===== config.mk =====
export PLATFORM = asap7
export DESIGN_NAME = imem_arbiter
export DESIGN_NICKNAME = d
export VERILOG_FILES = /design/src/rtl/core_pkg.sv /design/src/rtl/imem_arb_starve_ctr.sv /design/src/rtl/imem_arbiter.sv
export SDC_FILE = /design/constraint.sdc
export NUM_CORES = 1
export LEC_CHECK = 0
export BUFFER_PORTS_ARGS = -buffer_cell BUFx2_ASAP7_75t_R
export CORE_MARGIN = 1.2
export CORE_UTILIZATION = 52
export CORNER = WC
export CTS_CLUSTER_DIAMETER = 10
export CTS_CLUSTER_SIZE = 16
export DETAILED_ROUTE_END_ITERATION = 10
export PLACE_DENSITY = 0.82
export SYNTH_ARGS = -nofsm -noshare
export SYNTH_HDL_FRONTEND = slang
export SYNTH_HIERARCHICAL = 1
export SYNTH_MINIMUM_KEEP_SIZE = 0
export SYNTH_SLANG_ARGS = --single-unit

===== constraint.sdc =====
# times in ps, capacitances in fF
create_clock -name clk -period 570 [get_ports clk]
set_input_delay 85.5 -clock clk [delete_from_list [all_inputs] [get_ports clk]]
set_output_delay 85.5 -clock clk [all_outputs]
set_load 1 [all_outputs]

===== src/rtl/core_pkg.sv =====
// Core-wide shared types: datapath width plus the instruction-memory arbiter's
// state, owner and in-flight record types.
package core_pkg;

    localparam int XLEN = 32;

    typedef enum logic {ARB_NORM, ARB_LOCK} imem_arb_state_t;

    typedef enum logic {OWN_FETCH, OWN_LDR} imem_owner_t;

    typedef struct packed {
        logic              valid;
        imem_owner_t       owner;
        logic              squash;
        logic [XLEN-1:0]   addr0;
        logic [XLEN-1:0]   addr1;
    } imem_inflight_t;

endpackage


===== src/rtl/imem_arb_starve_ctr.sv =====
// Saturating fetch-denial counter; hit flags that fetch has waited MAX cycles.
module imem_arb_starve_ctr #(
    parameter int MAX = 8
) (
    input  logic clk,
    input  logic reset_n,
    input  logic inc,
    input  logic clr,
    output logic hit
);

    localparam int W = $clog2(MAX + 1);
    localparam logic [W-1:0] MAX_V = W'(MAX);

    logic [W-1:0] cnt;

    always_ff @(posedge clk or negedge reset_n) begin
        if (!reset_n) begin
            cnt <= '0;
        end else if (clr) begin
            cnt <= '0;
        end else if (inc && (cnt != MAX_V)) begin
            cnt <= cnt + 1'b1;
        end
    end

    assign hit = (cnt == MAX_V);

endmodule


===== src/rtl/imem_arbiter.sv =====
// Arbitrates the single instruction-memory port between fetch and the loader
// and routes each read response back to its owner two cycles after grant.
module imem_arbiter
    import core_pkg::*;
#(
    parameter int STARVE_MAX = 8
) (
    input  logic                clk,
    input  logic                reset_n,
    input  logic                fetch_req,
    input  logic [XLEN-1:0]     fetch_addr0,
    input  logic [XLEN-1:0]     fetch_addr1,
    input  logic                fetch_flush,
    output logic                fetch_gnt,
    output logic                fetch_rvalid,
    output logic [2*XLEN-1:0]   fetch_raddr,
    output logic [2*XLEN-1:0]   fetch_rdata,
    input  logic                ldr_req,
    input  logic                ldr_we,
    input  logic                ldr_lock,
    input  logic [XLEN-1:0]     ldr_addr,
    input  logic [XLEN-1:0]     ldr_wdata,
    output logic                ldr_gnt,
    output logic                ldr_rvalid,
    output logic [XLEN-1:0]     ldr_rdata,
    output logic                mem_en,
    output logic                mem_we,
    output logic [XLEN-1:0]     mem_addr0,
    output logic [XLEN-1:0]     mem_addr1,
    output logic [XLEN-1:0]     mem_wdata,
    input  logic                mem_rvalid,
    input  logic [XLEN-1:0]     mem_rdata0,
    input  logic [XLEN-1:0]     mem_rdata1,
    output logic                arb_locked,
    output logic                err_spurious
);

    imem_arb_state_t state;
    imem_inflight_t  rec;
    imem_inflight_t  new_rec;
    logic            fetch_elig;
    logic            norm_arb;
    logic            starve_hit;
    logic            read_gnt;
    logic            squash_now;

    assign fetch_elig = fetch_req && !fetch_flush;
    // Once ldr_lock drops, a LOCK cycle arbitrates exactly like NORM.
    assign norm_arb   = (state == ARB_NORM) || !ldr_lock;

    always_comb begin
        fetch_gnt = 1'b0;
        ldr_gnt   = 1'b0;
        if (reset_n) begin
            if (norm_arb) begin
                if (fetch_elig && starve_hit) begin
                    fetch_gnt = 1'b1;
                end else if (ldr_req) begin
                    ldr_gnt = 1'b1;
                end else if (fetch_elig) begin
                    fetch_gnt = 1'b1;
                end
            end else begin
                ldr_gnt = ldr_req;
            end
        end
    end

    always_comb begin
        mem_en    = fetch_gnt || ldr_gnt;
        mem_we    = 1'b0;
        mem_addr0 = '0;
        mem_addr1 = '0;
        mem_wdata = '0;
        if (fetch_gnt) begin
            mem_addr0 = fetch_addr0;
            mem_addr1 = fetch_addr1;
        end else if (ldr_gnt) begin
            mem_we    = ldr_we;
            mem_addr0 = ldr_addr;
            mem_addr1 = ldr_addr + XLEN'(4);
            mem_wdata = ldr_wdata;
        end
    end

    imem_arb_starve_ctr #(
        .MAX (STARVE_MAX)
    ) u_starve (
        .clk     (clk),
        .reset_n (reset_n),
        .inc     (fetch_elig && !fetch_gnt),
        .clr     (!fetch_elig || fetch_gnt),
        .hit     (starve_hit)
    );

    always_ff @(posedge clk or negedge reset_n) begin
        if (!reset_n) begin
            state <= ARB_NORM;
        end else begin
            case (state)
                ARB_NORM: if (ldr_gnt && ldr_lock) state <= ARB_LOCK;
                ARB_LOCK: if (!ldr_lock) state <= ARB_NORM;
                default:  state <= ARB_NORM;
            endcase
        end
    end

    assign arb_locked = (state == ARB_LOCK);

    assign read_gnt = fetch_gnt || (ldr_gnt && !ldr_we);
    // A flush arriving in the response cycle squashes just like a stored one.
    assign squash_now = rec.squash || fetch_flush;

    always_comb begin
        new_rec.valid  = 1'b1;
        new_rec.owner  = fetch_gnt ? OWN_FETCH : OWN_LDR;
        new_rec.squash = 1'b0;
        new_rec.addr0  = mem_addr0;
        new_rec.addr1  = mem_addr1;
    end

    always_ff @(posedge clk or negedge reset_n) begin
        if (!reset_n) begin
            rec          <= '0;
            fetch_rvalid <= 1'b0;
            fetch_raddr  <= '0;
            fetch_rdata  <= '0;
            ldr_rvalid   <= 1'b0;
            ldr_rdata    <= '0;
            err_spurious <= 1'b0;
        end else begin
            fetch_rvalid <= 1'b0;
            ldr_rvalid   <= 1'b0;
            if (mem_rvalid && rec.valid) begin
                if (rec.owner == OWN_LDR) begin
                    ldr_rvalid <= 1'b1;
                    ldr_rdata  <= mem_rdata0;
                end else if (!squash_now) begin
                    fetch_rvalid <= 1'b1;
                    fetch_rdata  <= {mem_rdata1, mem_rdata0};
                    fetch_raddr  <= {rec.addr1, rec.addr0};
                end
            end
            if (mem_rvalid && !rec.valid) begin
                err_spurious <= 1'b1;
            end
            // A new read grant in the response cycle replaces the consumed record.
            if (read_gnt) begin
                rec <= new_rec;
            end else if (mem_rvalid) begin
                rec <= '0;
            end else if (rec.valid && fetch_flush) begin
                rec.squash <= 1'b1;
            end
        end
    end

endmodule


==> results of run 1 <==
cell usage in the layout (no fill, tap or decap), types with 4 or more instances in the layout:
| cell type | synthesis | layout |
|---|---|---|
| BUFx2_ASAP7_75t_R | 88 | 514 |
| DFFASRHQNx1_ASAP7_75t_R | 235 | 235 |
| TIEHIx1_ASAP7_75t_R | 2 | 235 |
| INVx1_ASAP7_75t_R | 237 | 233 |
| AO21x1_ASAP7_75t_R | 139 | 138 |
| AND2x2_ASAP7_75t_R | 112 | 80 |
| OA21x2_ASAP7_75t_R | 76 | 76 |
| NAND2x1_ASAP7_75t_R | 77 | 76 |
| BUFx3_ASAP7_75t_R | 48 | 74 |
| AO32x1_ASAP7_75t_R | 65 | 65 |
| BUFx6f_ASAP7_75t_R | 6 | 58 |
| AND3x1_ASAP7_75t_R | 54 | 54 |
| NOR2x1_ASAP7_75t_R | 40 | 40 |
| AND2x4_ASAP7_75t_R | 0 | 32 |
| AND4x1_ASAP7_75t_R | 19 | 19 |
| BUFx8_ASAP7_75t_R | 0 | 16 |
| XOR2x2_ASAP7_75t_R | 11 | 11 |
| AO222x2_ASAP7_75t_R | 10 | 10 |
| OAI21x1_ASAP7_75t_R | 9 | 9 |
| XNOR2x2_ASAP7_75t_R | 8 | 8 |
| BUFx12f_ASAP7_75t_R | 0 | 8 |
| AO221x1_ASAP7_75t_R | 7 | 7 |
| AND5x1_ASAP7_75t_R | 6 | 6 |
| XOR2x1_ASAP7_75t_R | 5 | 5 |
| AO22x2_ASAP7_75t_R | 5 | 5 |
| INVx4_ASAP7_75t_R | 0 | 4 |
| BUFx5_ASAP7_75t_R | 0 | 4 |
area by class of cell:
class                           instances  area share
Sequential cell                       235       0.368
Multi-Input combinational cell        668       0.285
Timing Repair Buffer                  660       0.228
Inverter                              239      0.0441
Tie cell                              235      0.0425
Tap cell                              134      0.0162
Clock buffer                           19      0.0139
Timing Repair inverter                  4     0.00169
Clock inverter                          1    0.000362
report_power, final:
| part | leakage, uW | internal (uW) | total [uW] | switching, uW |
|---|---|---|---|---|
| Combinational | 2.19 | 218 | 419 | 198 |
| Clock | 0.0658 | 91.6 | 210 | 118 |
| Sequential | 0.533 | 445 | 482 | 37.1 |
| Total | 2.79 | 755 | 1110 | 354 |
logic make-up (layout without fill, tap and decap cells):
logic type / after synthesis / in the layout / synth area share
flops: 235 / 235 / 0.500
buf+inv: 381 / 923 / 0.124
compound gates: 322 / 322 / 0.189
simple gates: 322 / 322 / 0.165
other cells: 2 / 235 / 0.000491
xor+xnor: 24 / 24 / 0.0220
timing repair:
item / 4_1_cts / 5_1_grt
hold buffers: 64 / 44
setup buffers: 14 / 21
gates cloned: 9 / 7
hold endpoints to repair: 89 / 44
setup endpoints to repair: 100 / 101
resized for setup: 91 / 137
pin swaps: 19 / 28
sequential cells by signal (all words and copies together), names as in the netlist:
signal,cells
u_starve/cnt,4
err_spurious,1
fetch_raddr,64
ldr_rdata,32
fetch_rvalid,1
rec,67
arb_locked,1
fetch_rdata,64
ldr_rvalid,1
through the flow:
step            util  worst slack, ps
2_1_floorplan      -             33.4
3_3_place_gp   0.658             22.2
6_report       0.726            -94.2
4_1_cts        0.694            -79.5
5_1_grt        0.726             -111
3_5_place_dp   0.658             8.47
tightest hold or removal path, stage by stage:
cell and delay [ps]:
BUFx2_ASAP7_75t_R 25, AO32x1_ASAP7_75t_R 29, AO21x1_ASAP7_75t_R 27
metal layers:
layer,up-vias,part of all wire,wire (um)
M1,5419,-,-
M5,8,0.050,283
M3,1736,0.48,2720
M2,8166,0.28,1600
M6,2,0.00035,2
M4,270,0.19,1090
M7,-,0,0
worst max-delay path by stage:
| stage | from | slack [ps] | endpoint |
|---|---|---|---|
| CTS | u_starve/cnt[3] | -79 | mem_addr1[13] |
| detailed placement | u_starve/cnt[3] | 8 | mem_addr1[13] |
| global placement | u_starve/cnt[3] | 22 | mem_addr1[10] |
| global route | u_starve/cnt[3] | -111 | mem_addr0[8] |
| finish | u_starve/cnt[3] | -94 | mem_addr0[8] |
| floorplan | u_starve/cnt[1] | 33 | mem_addr1[22] |
==> summary by stage, run 1 <==
Die
The total I/O pin count is 464. The die is between 20 and 25 um tall. The initial utilization of the core area, before any placement, comes to 0.535.

The region available for standard cell placement spans 333 um2. The overall die width is 20.9 um. The floorplan has 67 rows. The die area is around 440 um2.

Global route
The layer with the highest usage is M2. For this run, global-route usage on M3 was measured as 0.284. The number of global-route vias before repair came to 13671.

The routing usage on M2 is 0.299. The global-route M4 utilization is 0.0727. The wire length of the first global-routing pass is around 7800 um. Entering global routing, the biggest net connects 82 pins. Summed over all layers, the global routing overflow is 0. For this run, the total global-route usage over all layers was measured as 0.140.

Min path
The class of the worst hold path is input port to flip-flop. The sink of the worst hold path is rec[12]. The number of instances on the worst hold path is 3. In this run the most critical hold path is launched from fetch_addr1[12].

Final layout
The total of fill cells in the finished design is 1514. The antenna diode count is 0. With fillers left out, the area of the finished cells amounts to 242 um2. The synthesis-to-layout area growth is 35.8%. The final non-filler cell total is approximately 2200. The multi-input gate area in the final layout is 68.9 um2. The final net count is 2261. Of the cells placed in the final design, the portion with a size suffix greater than 1 is 0.449. The register cell area after layout is 89.1 um2.

Place
The HPWL after detailed placement is 4020 um. At the end of routability-driven placement, the weighted congestion stood at 0.633. In this run the cell area measured after placement is 219 um2.

The number of instances in the placed design is 2018. The quantity of I/O buffers inserted on ports is 463.

Worst setup path
The type of destination of the critical path is a primary output. The nature of the critical path startpoint is a flip-flop. The setup slack on the worst flop-to-flop path is between 10 and 15 ps. The count of cells along the worst register-to-register path is 11.

In this run the critical register-to-register path is captured at u_starve/cnt[3]. The delay of the slowest cell on the worst path is 95 ps. The critical-path cell with the highest stage delay is DFFASRHQNx1_ASAP7_75t_R. The number of logic stages on the critical path including buffering is 9.

The buffers plus inverters on the worst setup path is 4. Walking the worst path, the cells encountered are INVx1 -> AND3x1 -> AND2x2 -> OA21x2 -> NAND2x2 -> INVx6 -> BUFx12f -> AO32x1 -> BUFx3. The cell family contributing the most delay on the critical path is buffers and inverters.

The startpoint-to-endpoint class of the critical path is flip-flop to primary output. The critical path arrival is between 500 and 600 ps. In this run the worst path has a maximum fanout of 20. STA puts the critical path data required time at 485 ps.

The launch point of the worst reg-to-reg path is u_starve/cnt[3].

STA
The portion of the clock cycle consumed by the worst path in the final layout is 1.17. Measured against its own limit, the worst slew margin works out to 0.174. The total negative slack is -7636 ps. Setup repair after global routing could not meet its margin everywhere. The number of failing setup endpoints in the final timing report is 100. Across all setup checks in the final design, the least slack found is -94.2 ps. The final number of max-transition violations is 0.

The number of endpoints with negative hold slack in the final report was 0. The tightest hold path in the finished design has a slack of 6.15 ps. For this run, the top clock speed supported by timing is 1510 MHz. The worst-case clock skew is 15.6 ps. The transition time at the pin with the least slew margin is 264 ps.

Subtracting the final worst setup slack from the clock period gives 664 ps.

Route
The routed layout has 15601 vias. The residual antenna-violating net count after detailed routing is 0. The final layout contains routed wiring with a total length of 5700 um. The first detailed-routing pass ran for 4 iterations. After detailed routing, the average wire length per cell comes to 2.60 um. Using the TritonRoute via totals, the vias-per-cell ratio works out to 7.11. In the routed design, unresolved DRC markers number 0. The DRC marker count from the first detailed-route iteration is 463.

Pwr
For this design the static power due to leakage is between 2 and 3 uW. VDD sags by at most 1.87 mV. The post-layout total power is 1110 uW. Power spread over the standard cell area amounts to 4590 nW/um2.

Clocking
The clock transition time at the flip-flop clock pins of the worst setup and hold paths is between 30 and 40 ps. The longest clock path from root to sink contains 3 buffers. The TritonCTS clock tree is built. The CTS root buffer is BUFx4_ASAP7_75t_R. The total number of H-tree levels is 1. The clock net in this run drives a total of roughly 240 sinks. For the worst-skew pair, the clock arrives at the later sink with an insertion delay of 141 ps. The number of buffers created by CTS is 18.

Synthesis
The most used flip-flop cell after synthesis is DFFASRHQNx1_ASAP7_75t_R. The cell area that synthesis handed to floorplanning was 178 um2. By count the netlist is led by 237 x INVx1_ASAP7_75t_R, 235 x DFFASRHQNx1_ASAP7_75t_R, 139 x AO21x1_ASAP7_75t_R. DFFASRHQNx1_ASAP7_75t_R takes more of the synthesized area than any other cell.

The share of the Yosys chip area taken by registers is 0.500. The number of different library cells used by synthesis comes to 38. The number of warnings printed during yosys synthesis is 33. The share of async-settable or async-resettable flops after synthesis is 1.00. Each instance of the synthesized netlist takes up on average roughly 0.14 um2. The share of the synthesized area in the top cell type is 0.500. INVx1_ASAP7_75t_R is the most common cell in the netlist. The count of state elements after synthesis is 235. By area the synthesized netlist is led by DFFASRHQNx1_ASAP7_75t_R 50%, AO21x1_ASAP7_75t_R 6.8%, INVx1_ASAP7_75t_R 5.8%.

The cell count after synthesis came out at 1286.

Status
The checks that failed: negative setup slack. The flow ran to the end, but the final reports show violations.

Flow run
The total of max-cap violations is 0.
Note: power is estimated with default switching activity, not from simulation.
==> run 2: changes to the inputs <==
Settings changed: ABC_AREA from default to 1, CORE_UTILIZATION 52 to 53, CTS_CLUSTER_DIAMETER 10 to 8, MAX_ROUTING_LAYER from default to M5, PLACE_DENSITY 0.82 to 0.83.
==> run 2 against run 1 <==
Effect of this change:
- the run still ends with negative setup slack unresolved
- sequential share of layout area decreased by 1.2 points
- global-route usage increased by 3.9 points
- clock skew decreased by 6.2 ps
- worst hold slack improved by 0.18 ps
- core utilization increased by 0.85 points
- power increased by 4.8%
- cell count increased by 7.0%
- first-iteration DRC count decreased by 30%
- synthesized cell count increased by 5.3%
- via count decreased by 1.2%
- cell area increased by 3.3%
- die area increased by 0.74%
==> summary by stage, run 2 <==
Status
Outcome: finished with violations (unchanged). Violated checks: negative setup slack (unchanged).

Route
The length of the first detailed-routing pass in iterations came to 5 (was 4). The overall via count from detail_route is 15410 (was 15601). The via count normalized by instance count is 6.56 (was 7.11). The total wire length after detailed routing is 5340 um (was 5700 um). The residual DRC count was 0 (unchanged). The residual antenna-violating net count after detailed routing came to 0 (unchanged). The detail-routed net length per standard cell is 2.27 um (was 2.60 um). The DRC marker count from the first detailed-route iteration was 323 (was 463).

Worst setup path
The critical path arrival is 573 ps (was 579 ps). The nature of the critical path startpoint was a flip-flop (unchanged). The startpoint-to-endpoint class of the critical path is flip-flop to primary output (unchanged). The type of destination of the critical path is a primary output (unchanged). The setup slack on the worst flop-to-flop path is -21 ps (was 15 ps). The launch point of the worst reg-to-reg path is u_starve/cnt[3] (unchanged).

The source of the critical timing path is u_starve/cnt[3] (unchanged). The required time reported for the critical path endpoint is 485 ps (about the same). The largest fanout on the critical path is 29 (was 20).

The capturing point of the worst reg2reg path was rec[51] (was u_starve/cnt[3]). The count of cells along the worst register-to-register path came to 11 (unchanged).

Synthesis
Most used standard cells in the synthesized netlist: 265 x INVx1_ASAP7_75t_R, 235 x DFFASRHQNx1_ASAP7_75t_R, 176 x NOR2x1_ASAP7_75t_R (was 237 x INVx1_ASAP7_75t_R, 235 x DFFASRHQNx1_ASAP7_75t_R, 139 x AO21x1_ASAP7_75t_R). The simple logic cell fraction of the synthesized area is 0.226 (was 0.165). The instance count of the mapped netlist was 1354 (was 1286). The most repeated cell in the gate-level netlist after synthesis is INVx1_ASAP7_75t_R (unchanged). The main flop type after synthesis is DFFASRHQNx1_ASAP7_75t_R (unchanged). The adder-cell area share of the yosys netlist is 0 (unchanged).

The share of the synthesized area in the top cell type is 0.487 (was 0.500). The count of state elements after synthesis is 235 (unchanged). Dominant cells by area after synthesis: DFFASRHQNx1_ASAP7_75t_R 49%, NOR2x1_ASAP7_75t_R 8.4%, NAND2x1_ASAP7_75t_R 7.5% (was DFFASRHQNx1_ASAP7_75t_R 50%, AO21x1_ASAP7_75t_R 6.8%, INVx1_ASAP7_75t_R 5.8%). The number of warnings printed during yosys synthesis is 33 (unchanged). The sequential area share after synthesis is 0.487 (was 0.500).

The mean instance size in the synthesized netlist came to 0.135 um2 (was 0.138 um2). The distinct cell type count after synthesis is 33 (was 38). The total standard cell area after synthesis came to 183 um2 (was 178 um2). The share of async-settable or async-resettable flops after synthesis is 1.00 (unchanged). The parity-gate share of the synthesized area counting xor and xnor cells is 0.000876 (was 0.0220). The leading area contributor after synthesis is DFFASRHQNx1_ASAP7_75t_R (unchanged). The combinational family with the most area after synthesis is simple AND/OR/NAND/NOR gates (was compound AO/OA/AOI/OAI gates). The area fraction in compound gates after synthesis is 0.187 (was 0.189).

Clocking
The later-pin clock latency in the skew report is 134 ps (was 141 ps). The largest buffer count on any clock path is 3 (unchanged). The clock transition time at the flip-flop clock pins of the worst setup and hold paths is 29 ps (was 32 ps).

The total number of H-tree levels is 1 (unchanged). The number of buffers created by CTS is 19 (was 18). The TritonCTS clock tree is built (unchanged).

The clock sink count is 235 (unchanged). The CTS root buffer was BUFx4_ASAP7_75t_R (unchanged).

Pwr
The power density over the cells came to 4660 nW/um2 (was 4590 nW/um2). The post-layout total power is 1160 uW (was 1110 uW). The maximum vdd drop came to 2.07 mV (was 1.87 mV). The static leakage power is 2.68 uW (was 2.79 uW).

Final layout
The commonest non-fill, non-tap cell in the layout is BUFx2_ASAP7_75t_R (unchanged). Largest registers: rec x67, fetch_raddr x64, fetch_rdata x64 (unchanged). The number of flip-flops in the largest register is 67 (unchanged). The share of layout cells above drive strength 1 is 0.402 (was 0.449). The antenna diode count is 0 (unchanged).

The largest register by flop count is rec (unchanged). The final net count was 2410 (was 2261). The synthesis-to-layout area growth was 36.5% (was 35.8%). Most used cells in the layout excluding fill and tap cells: 576 x BUFx2_ASAP7_75t_R, 258 x INVx1_ASAP7_75t_R, 235 x DFFASRHQNx1_ASAP7_75t_R, 235 x TIEHIx1_ASAP7_75t_R, 172 x NOR2x1_ASAP7_75t_R (was 514 x BUFx2_ASAP7_75t_R, 235 x DFFASRHQNx1_ASAP7_75t_R, 235 x TIEHIx1_ASAP7_75t_R).

Global route
The remaining global-route overflow was 0 (unchanged). The largest net degree at the start of global routing is 92 (was 82). The wire length of the first global-routing pass is 7700 um (was 7770 um). The number of global-route vias before repair is 14148 (was 13671). The global-route usage over all layers was 0.179 (was 0.140).

Place
The HPWL after detailed placement was 3870 um (was 4020 um). The quantity of I/O buffers inserted on ports is 463 (unchanged). The final estimated routing congestion in global placement is 0.688 (was 0.633).

STA
The number of failing setup endpoints in the final timing report is 129 (was 100). The final number of max-transition violations is 0 (unchanged). The total negative slack is -6627 ps (was -7636 ps). The number of endpoints with negative hold slack in the final report is 0 (unchanged). RSZ-0062 raised after global routing: true (unchanged). The transition time at the pin with the least slew margin came to 270 ps (was 264 ps). The final critical path time including I/O delays and setup came to 659 ps (was 664 ps). The headroom to the max-slew limit is 0.157 (was 0.174). The portion of the clock cycle consumed by the worst path in the final layout is 1.16 (was 1.17). The worst-case setup margin in the final layout is -88.7 ps (was -94.2 ps). The worst-case clock skew came to 9.44 ps (was 15.6 ps). The achievable frequency is 1520 MHz (was 1510 MHz).

Min path
The sink of the worst hold path is rec[43] (was rec[12]). The number of instances on the worst hold path came to 4 (was 3). The beginning of the worst hold path is fetch_addr0[11] (was fetch_addr1[12]). The class of the worst hold path is input port to flip-flop (unchanged).

Die
The overall die width is 21.0 um (was 20.9 um). The effective utilization at floorplan is 0.538 (was 0.535). The die area came to 440 um2 (was 437 um2). The total core area was 340 um2 (was 333 um2). The row count is 68 (was 67). The height of the chip came to 21.0 um (was 20.9 um).

The total I/O pin count is 464 (unchanged).

Flow run
The total of max-cap violations is 0 (unchanged).
run 2: changes by cell type in the layout (fill, tap and decap cells not counted), moves of 18 or more:
| cell | previous run | this run |
|---|---|---|
| INVx1_ASAP7_75t_R | 233 | 258 |
| BUFx2_ASAP7_75t_R | 514 | 576 |
| NAND2x1_ASAP7_75t_R | 76 | 144 |
| OAI21x1_ASAP7_75t_R | 9 | 55 |
| AND3x1_ASAP7_75t_R | 54 | 5 |
| BUFx6f_ASAP7_75t_R | 58 | 17 |
| NAND2x2_ASAP7_75t_R | 2 | 30 |
| NOR2x1_ASAP7_75t_R | 40 | 172 |
| AND2x4_ASAP7_75t_R | 32 | 1 |
| AO32x1_ASAP7_75t_R | 65 | 1 |
| OAI22x1_ASAP7_75t_R | 0 | 34 |
| AOI22x1_ASAP7_75t_R | 0 | 18 |
run 2: repair_timing:
item                                    CTS  global route
setup buffers                            17            40
endpoints found under the hold margin   125            20
hold buffers                             99            16
endpoints found under the setup margin   98           111
pin swaps                                13            26
gates resized for setup                  81            70
gates cloned                              2             4
run 2: layout make-up:
type	count	area (um2)
fillers	1628	90.2
well taps	136	3.97
repair buffers	674	53.8
multi-input cells	775	76.9
clock inverters	3	0.539
flip-flops and latches	235	89.1
tie cells	235	10.3
inverters	270	12.2
clock buffers	20	3.18
run 2: how the worst max path moves through the flow:
stage               endpoint  depth (start not counted)  slack, ps
2_1_floorplan   mem_addr0[0]                          9         10
3_3_place_gp   mem_addr1[12]                         10         -6
4_1_cts        mem_addr1[26]                         10        -85
5_1_grt        mem_addr1[26]                         11       -110
6_report       mem_addr1[31]                         10        -89
3_5_place_dp   mem_addr1[12]                         10        -10
run 2: cell families after synthesis:
| kind of cell | Yosys count |
|---|---|
| flops | 235 |
| compound gates | 324 |
| simple gates | 450 |
| other cells | 2 |
| buf+inv | 342 |
| xor+xnor | 1 |
run 2: routing by layer:
| metal | part of all wire | global-route usage | wire [um] | vias up |
|---|---|---|---|---|
| M1 | - | - | - | 5601 |
| M4 | 0.15 | 0.0527 | 800 | 261 |
| M6 | 0 | - | 0 | 0 |
| M5 | 0.049 | 0.0335 | 262 | 0 |
| M7 | 0 | - | 0 | - |
| M3 | 0.49 | 0.289 | 2590 | 1423 |
| M2 | 0.31 | 0.298 | 1680 | 8125 |
run 2: worst max-delay path, cell delays in order, from the launching register on:
cell and delay (ps):
DFFASRHQNx1_ASAP7_75t_R 96, INVx1_ASAP7_75t_R 19, AND4x1_ASAP7_75t_R 51, NAND2x1_ASAP7_75t_R 20, OAI21x1_ASAP7_75t_R 42, INVx4_ASAP7_75t_R 30
BUFx16f_ASAP7_75t_R 41, NAND2x2_ASAP7_75t_R 27, OAI21x1_ASAP7_75t_R 21, AO21x1_ASAP7_75t_R 40, BUFx2_ASAP7_75t_R 32
run 2: metrics by stage:
stage               hold WS [ps]  utilization  setup WS [ps]  cells  area (um2)
finish                      6.33        0.735          -88.7   2348         250
CTS                         1.45        0.717          -84.9   2291         244
global route              0.0609        0.735           -110   2348         250
detailed placement          84.0        0.672          -10.0   2150         229
floorplan                   57.3            -           9.62   1587         193
global placement            81.6        0.672          -5.84   2150         229
run 2: power breakdown:
group / total [uW] / switching (uW) / internal (uW) / leakage (uW)
registers: 507 / 59.9 / 446 / 0.519
logic: 451 / 212 / 236 / 2.09
clock network: 206 / 120 / 86.0 / 0.0642
total: 1160 / 393 / 769 / 2.68
==> run 3: changes to the inputs <==
Settings changed: CORE_UTILIZATION 53 to 55, PLACE_DENSITY 0.83 to 0.86.
Clock period 570 ps to 850 ps, I/O delays scaled along.
==> run 3 against run 2 <==
Effect of this change:
- the run now ends clean
- largest power group unchanged
- flip-flop and latch count unchanged
- register-to-register slack better by 180 ps
- sequential power down 33%
- power down 35%
- clock-buffer cell count down 1
- critical endpoint is now mem_addr0[30]
- via count down 8.6%
- critical path type unchanged
- first-iteration DRC count down 2.8%
- setup slack better by 110 ps
- highest routed layer unchanged
- cell area down 7.9%
- sequential share of layout area up 3.1 points
- cell count down 8.3%
==> summary by stage, run 3 (same netlist as run 2, synthesis figures left out) <==
Die
The row count is 67 (was 68). The height of the chip is 20.6 um (was 21.0 um). The effective utilization at floorplan is 0.556 (was 0.538). The total core area is 329 um2 (was 340 um2). The total I/O pin count was 464 (unchanged). The overall die width is 20.6 um (was 21.0 um). The die area is 426 um2 (was 440 um2).

Worst setup path
The critical-path cell with the highest stage delay is DFFASRHQNx1_ASAP7_75t_R (unchanged). The cell class contributing the biggest share of worst-path delay is buffers and inverters (unchanged). The delay of the slowest cell on the worst path was 127 ps (was 96 ps). The buffers plus inverters on the worst setup path is 3 (was 4). The type of destination of the critical path was a primary output (unchanged). The required time reported for the critical path endpoint is 723 ps (was 485 ps). The largest fanout on the critical path is 44 (was 29). The most prevalent standard cell on the critical path is BUFx2_ASAP7_75t_R (was OAI21x1_ASAP7_75t_R).

The startpoint-to-endpoint class of the critical path is flip-flop to primary output (unchanged). The nature of the critical path startpoint was a flip-flop (unchanged). The critical path arrival was 699 ps (was 573 ps). Crit-path cells: AND4x1 -> OAI21x1 -> NOR2x2 -> BUFx6f -> BUFx2 -> AO21x1 -> BUFx2 (was INVx1 -> AND4x1 -> NAND2x1 -> OAI21x1 -> INVx4 -> BUFx16f -> NAND2x2 -> OAI21x1 -> AO21x1 -> BUFx2).

Final layout
The synthesis-to-layout area growth is 25.6% (was 36.5%). Largest registers: rec x67, fetch_raddr x64, fetch_rdata x64 (unchanged). The final cell area excluding filler cells is 230 um2 (was 250 um2). The fraction of the core area covered by cells at the end of the flow is 0.699 (was 0.735). The share of layout cells above drive strength 1 is 0.330 (was 0.402). The largest register by flop count is rec (unchanged). The number of flip-flops in the largest register is 67 (unchanged). The commonest non-fill, non-tap cell in the layout is BUFx2_ASAP7_75t_R (unchanged).

The final net count is 2217 (was 2410). The antenna diode count is 0 (unchanged). The total of fill cells in the finished design is 1732 (was 1628).

Most used cells in the layout excluding fill and tap cells: 468 x BUFx2_ASAP7_75t_R, 265 x INVx1_ASAP7_75t_R, 235 x DFFASRHQNx1_ASAP7_75t_R, 235 x TIEHIx1_ASAP7_75t_R, 176 x NOR2x1_ASAP7_75t_R (was 576 x BUFx2_ASAP7_75t_R, 258 x INVx1_ASAP7_75t_R, 235 x DFFASRHQNx1_ASAP7_75t_R, 235 x TIEHIx1_ASAP7_75t_R, 172 x NOR2x1_ASAP7_75t_R).

STA
RSZ-0062 raised after global routing: false (was true). Timing would allow up to 1210 MHz. The worst hold margin is 18.3 ps (was 6.33 ps). The final number of max-transition violations is 0 (unchanged). The number of endpoints with negative hold slack in the final report is 0 (unchanged). The total negative slack is 0 ps (was -6627 ps). The headroom to the max-slew limit is 0.175 (was 0.157).

The number of failing setup endpoints in the final timing report is 0 (was 129). The portion of the clock cycle consumed by the worst path in the final layout is 0.972. The transition time at the pin with the least slew margin is 264 ps (was 270 ps).

The worst-case clock skew is 10.9 ps (was 9.44 ps). The worst path in the final design needs a cycle of 826 ps, including I/O delays and setup.

Route
The residual antenna-violating net count after detailed routing is 0 (unchanged). The length of the first detailed-routing pass in iterations is 4 (was 5). The via count normalized by instance count is 6.54 (was 6.56).

The detail-routed net length per standard cell is 2.18 um (was 2.27 um). The overall via count from detail_route is 14084 (was 15410). The residual DRC count was 0 (unchanged).

The total wire length after detailed routing is 4700 um (was 5340 um). The DRC marker count from the first detailed-route iteration is 314 (was 323).

Clocking
The largest buffer count on any clock path is 3 (unchanged). The later-pin clock latency in the skew report is 134 ps (about the same). The clock transition time at the flip-flop clock pins of the worst setup and hold paths is 30 ps (was 29 ps). The CTS root buffer is BUFx4_ASAP7_75t_R (unchanged). The total number of H-tree levels came to 1 (unchanged).

The clock sink count is 235 (unchanged). The TritonCTS clock tree is built (unchanged). The number of buffers created by CTS is 19 (unchanged).

Pwr
The maximum vdd drop came to 1.21 mV (was 2.07 mV). The switching share of power is 0.332 (was 0.337). The cell internal power dissipation is 503 uW (was 769 uW). The static leakage power was 2.23 uW (was 2.68 uW).

The net switching power figure is 251 uW (was 393 uW). The power density over the cells is 3290 nW/um2 (was 4660 nW/um2). The post-layout total power came to 756 uW (was 1160 uW).

The part of the power in combinational logic is 0.373 (was 0.387). The power share of the sequential group was 0.447 (was 0.435). The clock share of power is 0.179 (was 0.177).

Status
Outcome: finished clean (was finished with violations).

Global route
The remaining global-route overflow was 0 (unchanged). The largest net degree at the start of global routing is 83 (was 92). The wire length of the first global-routing pass is 7090 um (was 7700 um). The number of global-route vias before repair is 13153 (was 14148). The global-route usage over all layers is 0.168 (was 0.179).

Place
The quantity of I/O buffers inserted on ports is 463 (unchanged). The HPWL after detailed placement is 3740 um (was 3870 um). The post-place instance area is 226 um2 (was 229 um2). The final estimated routing congestion in global placement is 0.655 (was 0.688).

Min path
The class of the worst hold path is input port to asynchronous set/reset pin (was input port to flip-flop).

Flow run
The total of max-cap violations is 0 (unchanged).
[run 3: cell types whose count changed in the layout (fill, tap and decap cells not counted), sizes merged]
cell / change
CKINVDC: -1
INV: +1
BUF: -194
[run 3: cell type report]
type / count / area, um2 / area share
inverter: 270 / 12.0 / 0.0522
sequential: 235 / 89.1 / 0.387
timing repair buffer: 481 / 35.6 / 0.155
clock buffer: 19 / 3.11 / 0.0135
multi-input combinational: 775 / 75.7 / 0.329
tap: 134 / 3.91 / 0.0170
clock inverter: 3 / 0.335 / 0.00146
tie: 235 / 10.3 / 0.0447
[run 3: stage by stage]
step           setup slack, ps  cells
2_1_floorplan              248   1587
4_1_cts                   26.1   2152
6_report                  23.6   2152
3_5_place_dp               129   2129
5_1_grt                  0.506   2152
3_3_place_gp               136   2129
[run 3: worst register-to-register path, stage by stage, from the launching register on]
cell	delay, ps
DFFASRHQNx1_ASAP7_75t_R	127
AND4x1_ASAP7_75t_R	86
OAI21x1_ASAP7_75t_R	30
NOR2x2_ASAP7_75t_R	77
INVx2_ASAP7_75t_R	90
OA21x2_ASAP7_75t_R	65
INVx3_ASAP7_75t_R	93
OAI21x1_ASAP7_75t_R	64
NAND2x1_ASAP7_75t_R	28
[run 3: power by group through the flow]
stage | Clock [uW] | Combinational, uW | Sequential, uW
floorplan | 0 | 167 | 338
global placement | 0 | 278 | 341
detailed placement | 0 | 282 | 343
CTS | 137 | 283 | 338
global route | 145 | 298 | 342
finish | 136 | 282 | 338
[run 3: final timing paths]
kind | start | to | slack, ps | cells after the start
worst max-delay path | u_starve/cnt[0] | mem_addr0[30] | 24 | 7
max in group asynchronous | reset_n | fetch_raddr[53] | 636 | 3
worst min-delay path | reset_n | fetch_rdata[59] | 18 | 2
min in group clk | mem_rdata0[3] | fetch_rdata[3] | 23 | 2
worst max register to register | u_starve/cnt[0] | rec[21] | 158 | 8
worst min register to register | rec[48] | rec[48] | 84 | 1
[run 3: what timing repair did]
| item | CTS | global route |
|---|---|---|
| setup buffers | 0 | 0 |
| endpoints found under the hold margin | 27 | 0 |
| resized for setup | 1 | 0 |
| hold buffers | 1 | 0 |
| setup endpoints to repair | 3 | 0 |
[run 3: per-layer routing]
layer,wire (um),part of all wire,global-route usage
M2,1580,0.34,0.299
M3,2160,0.46,0.252
M6,0,0,-
M5,267,0.057,0.0410
M7,0,0,-
M4,696,0.15,0.0441
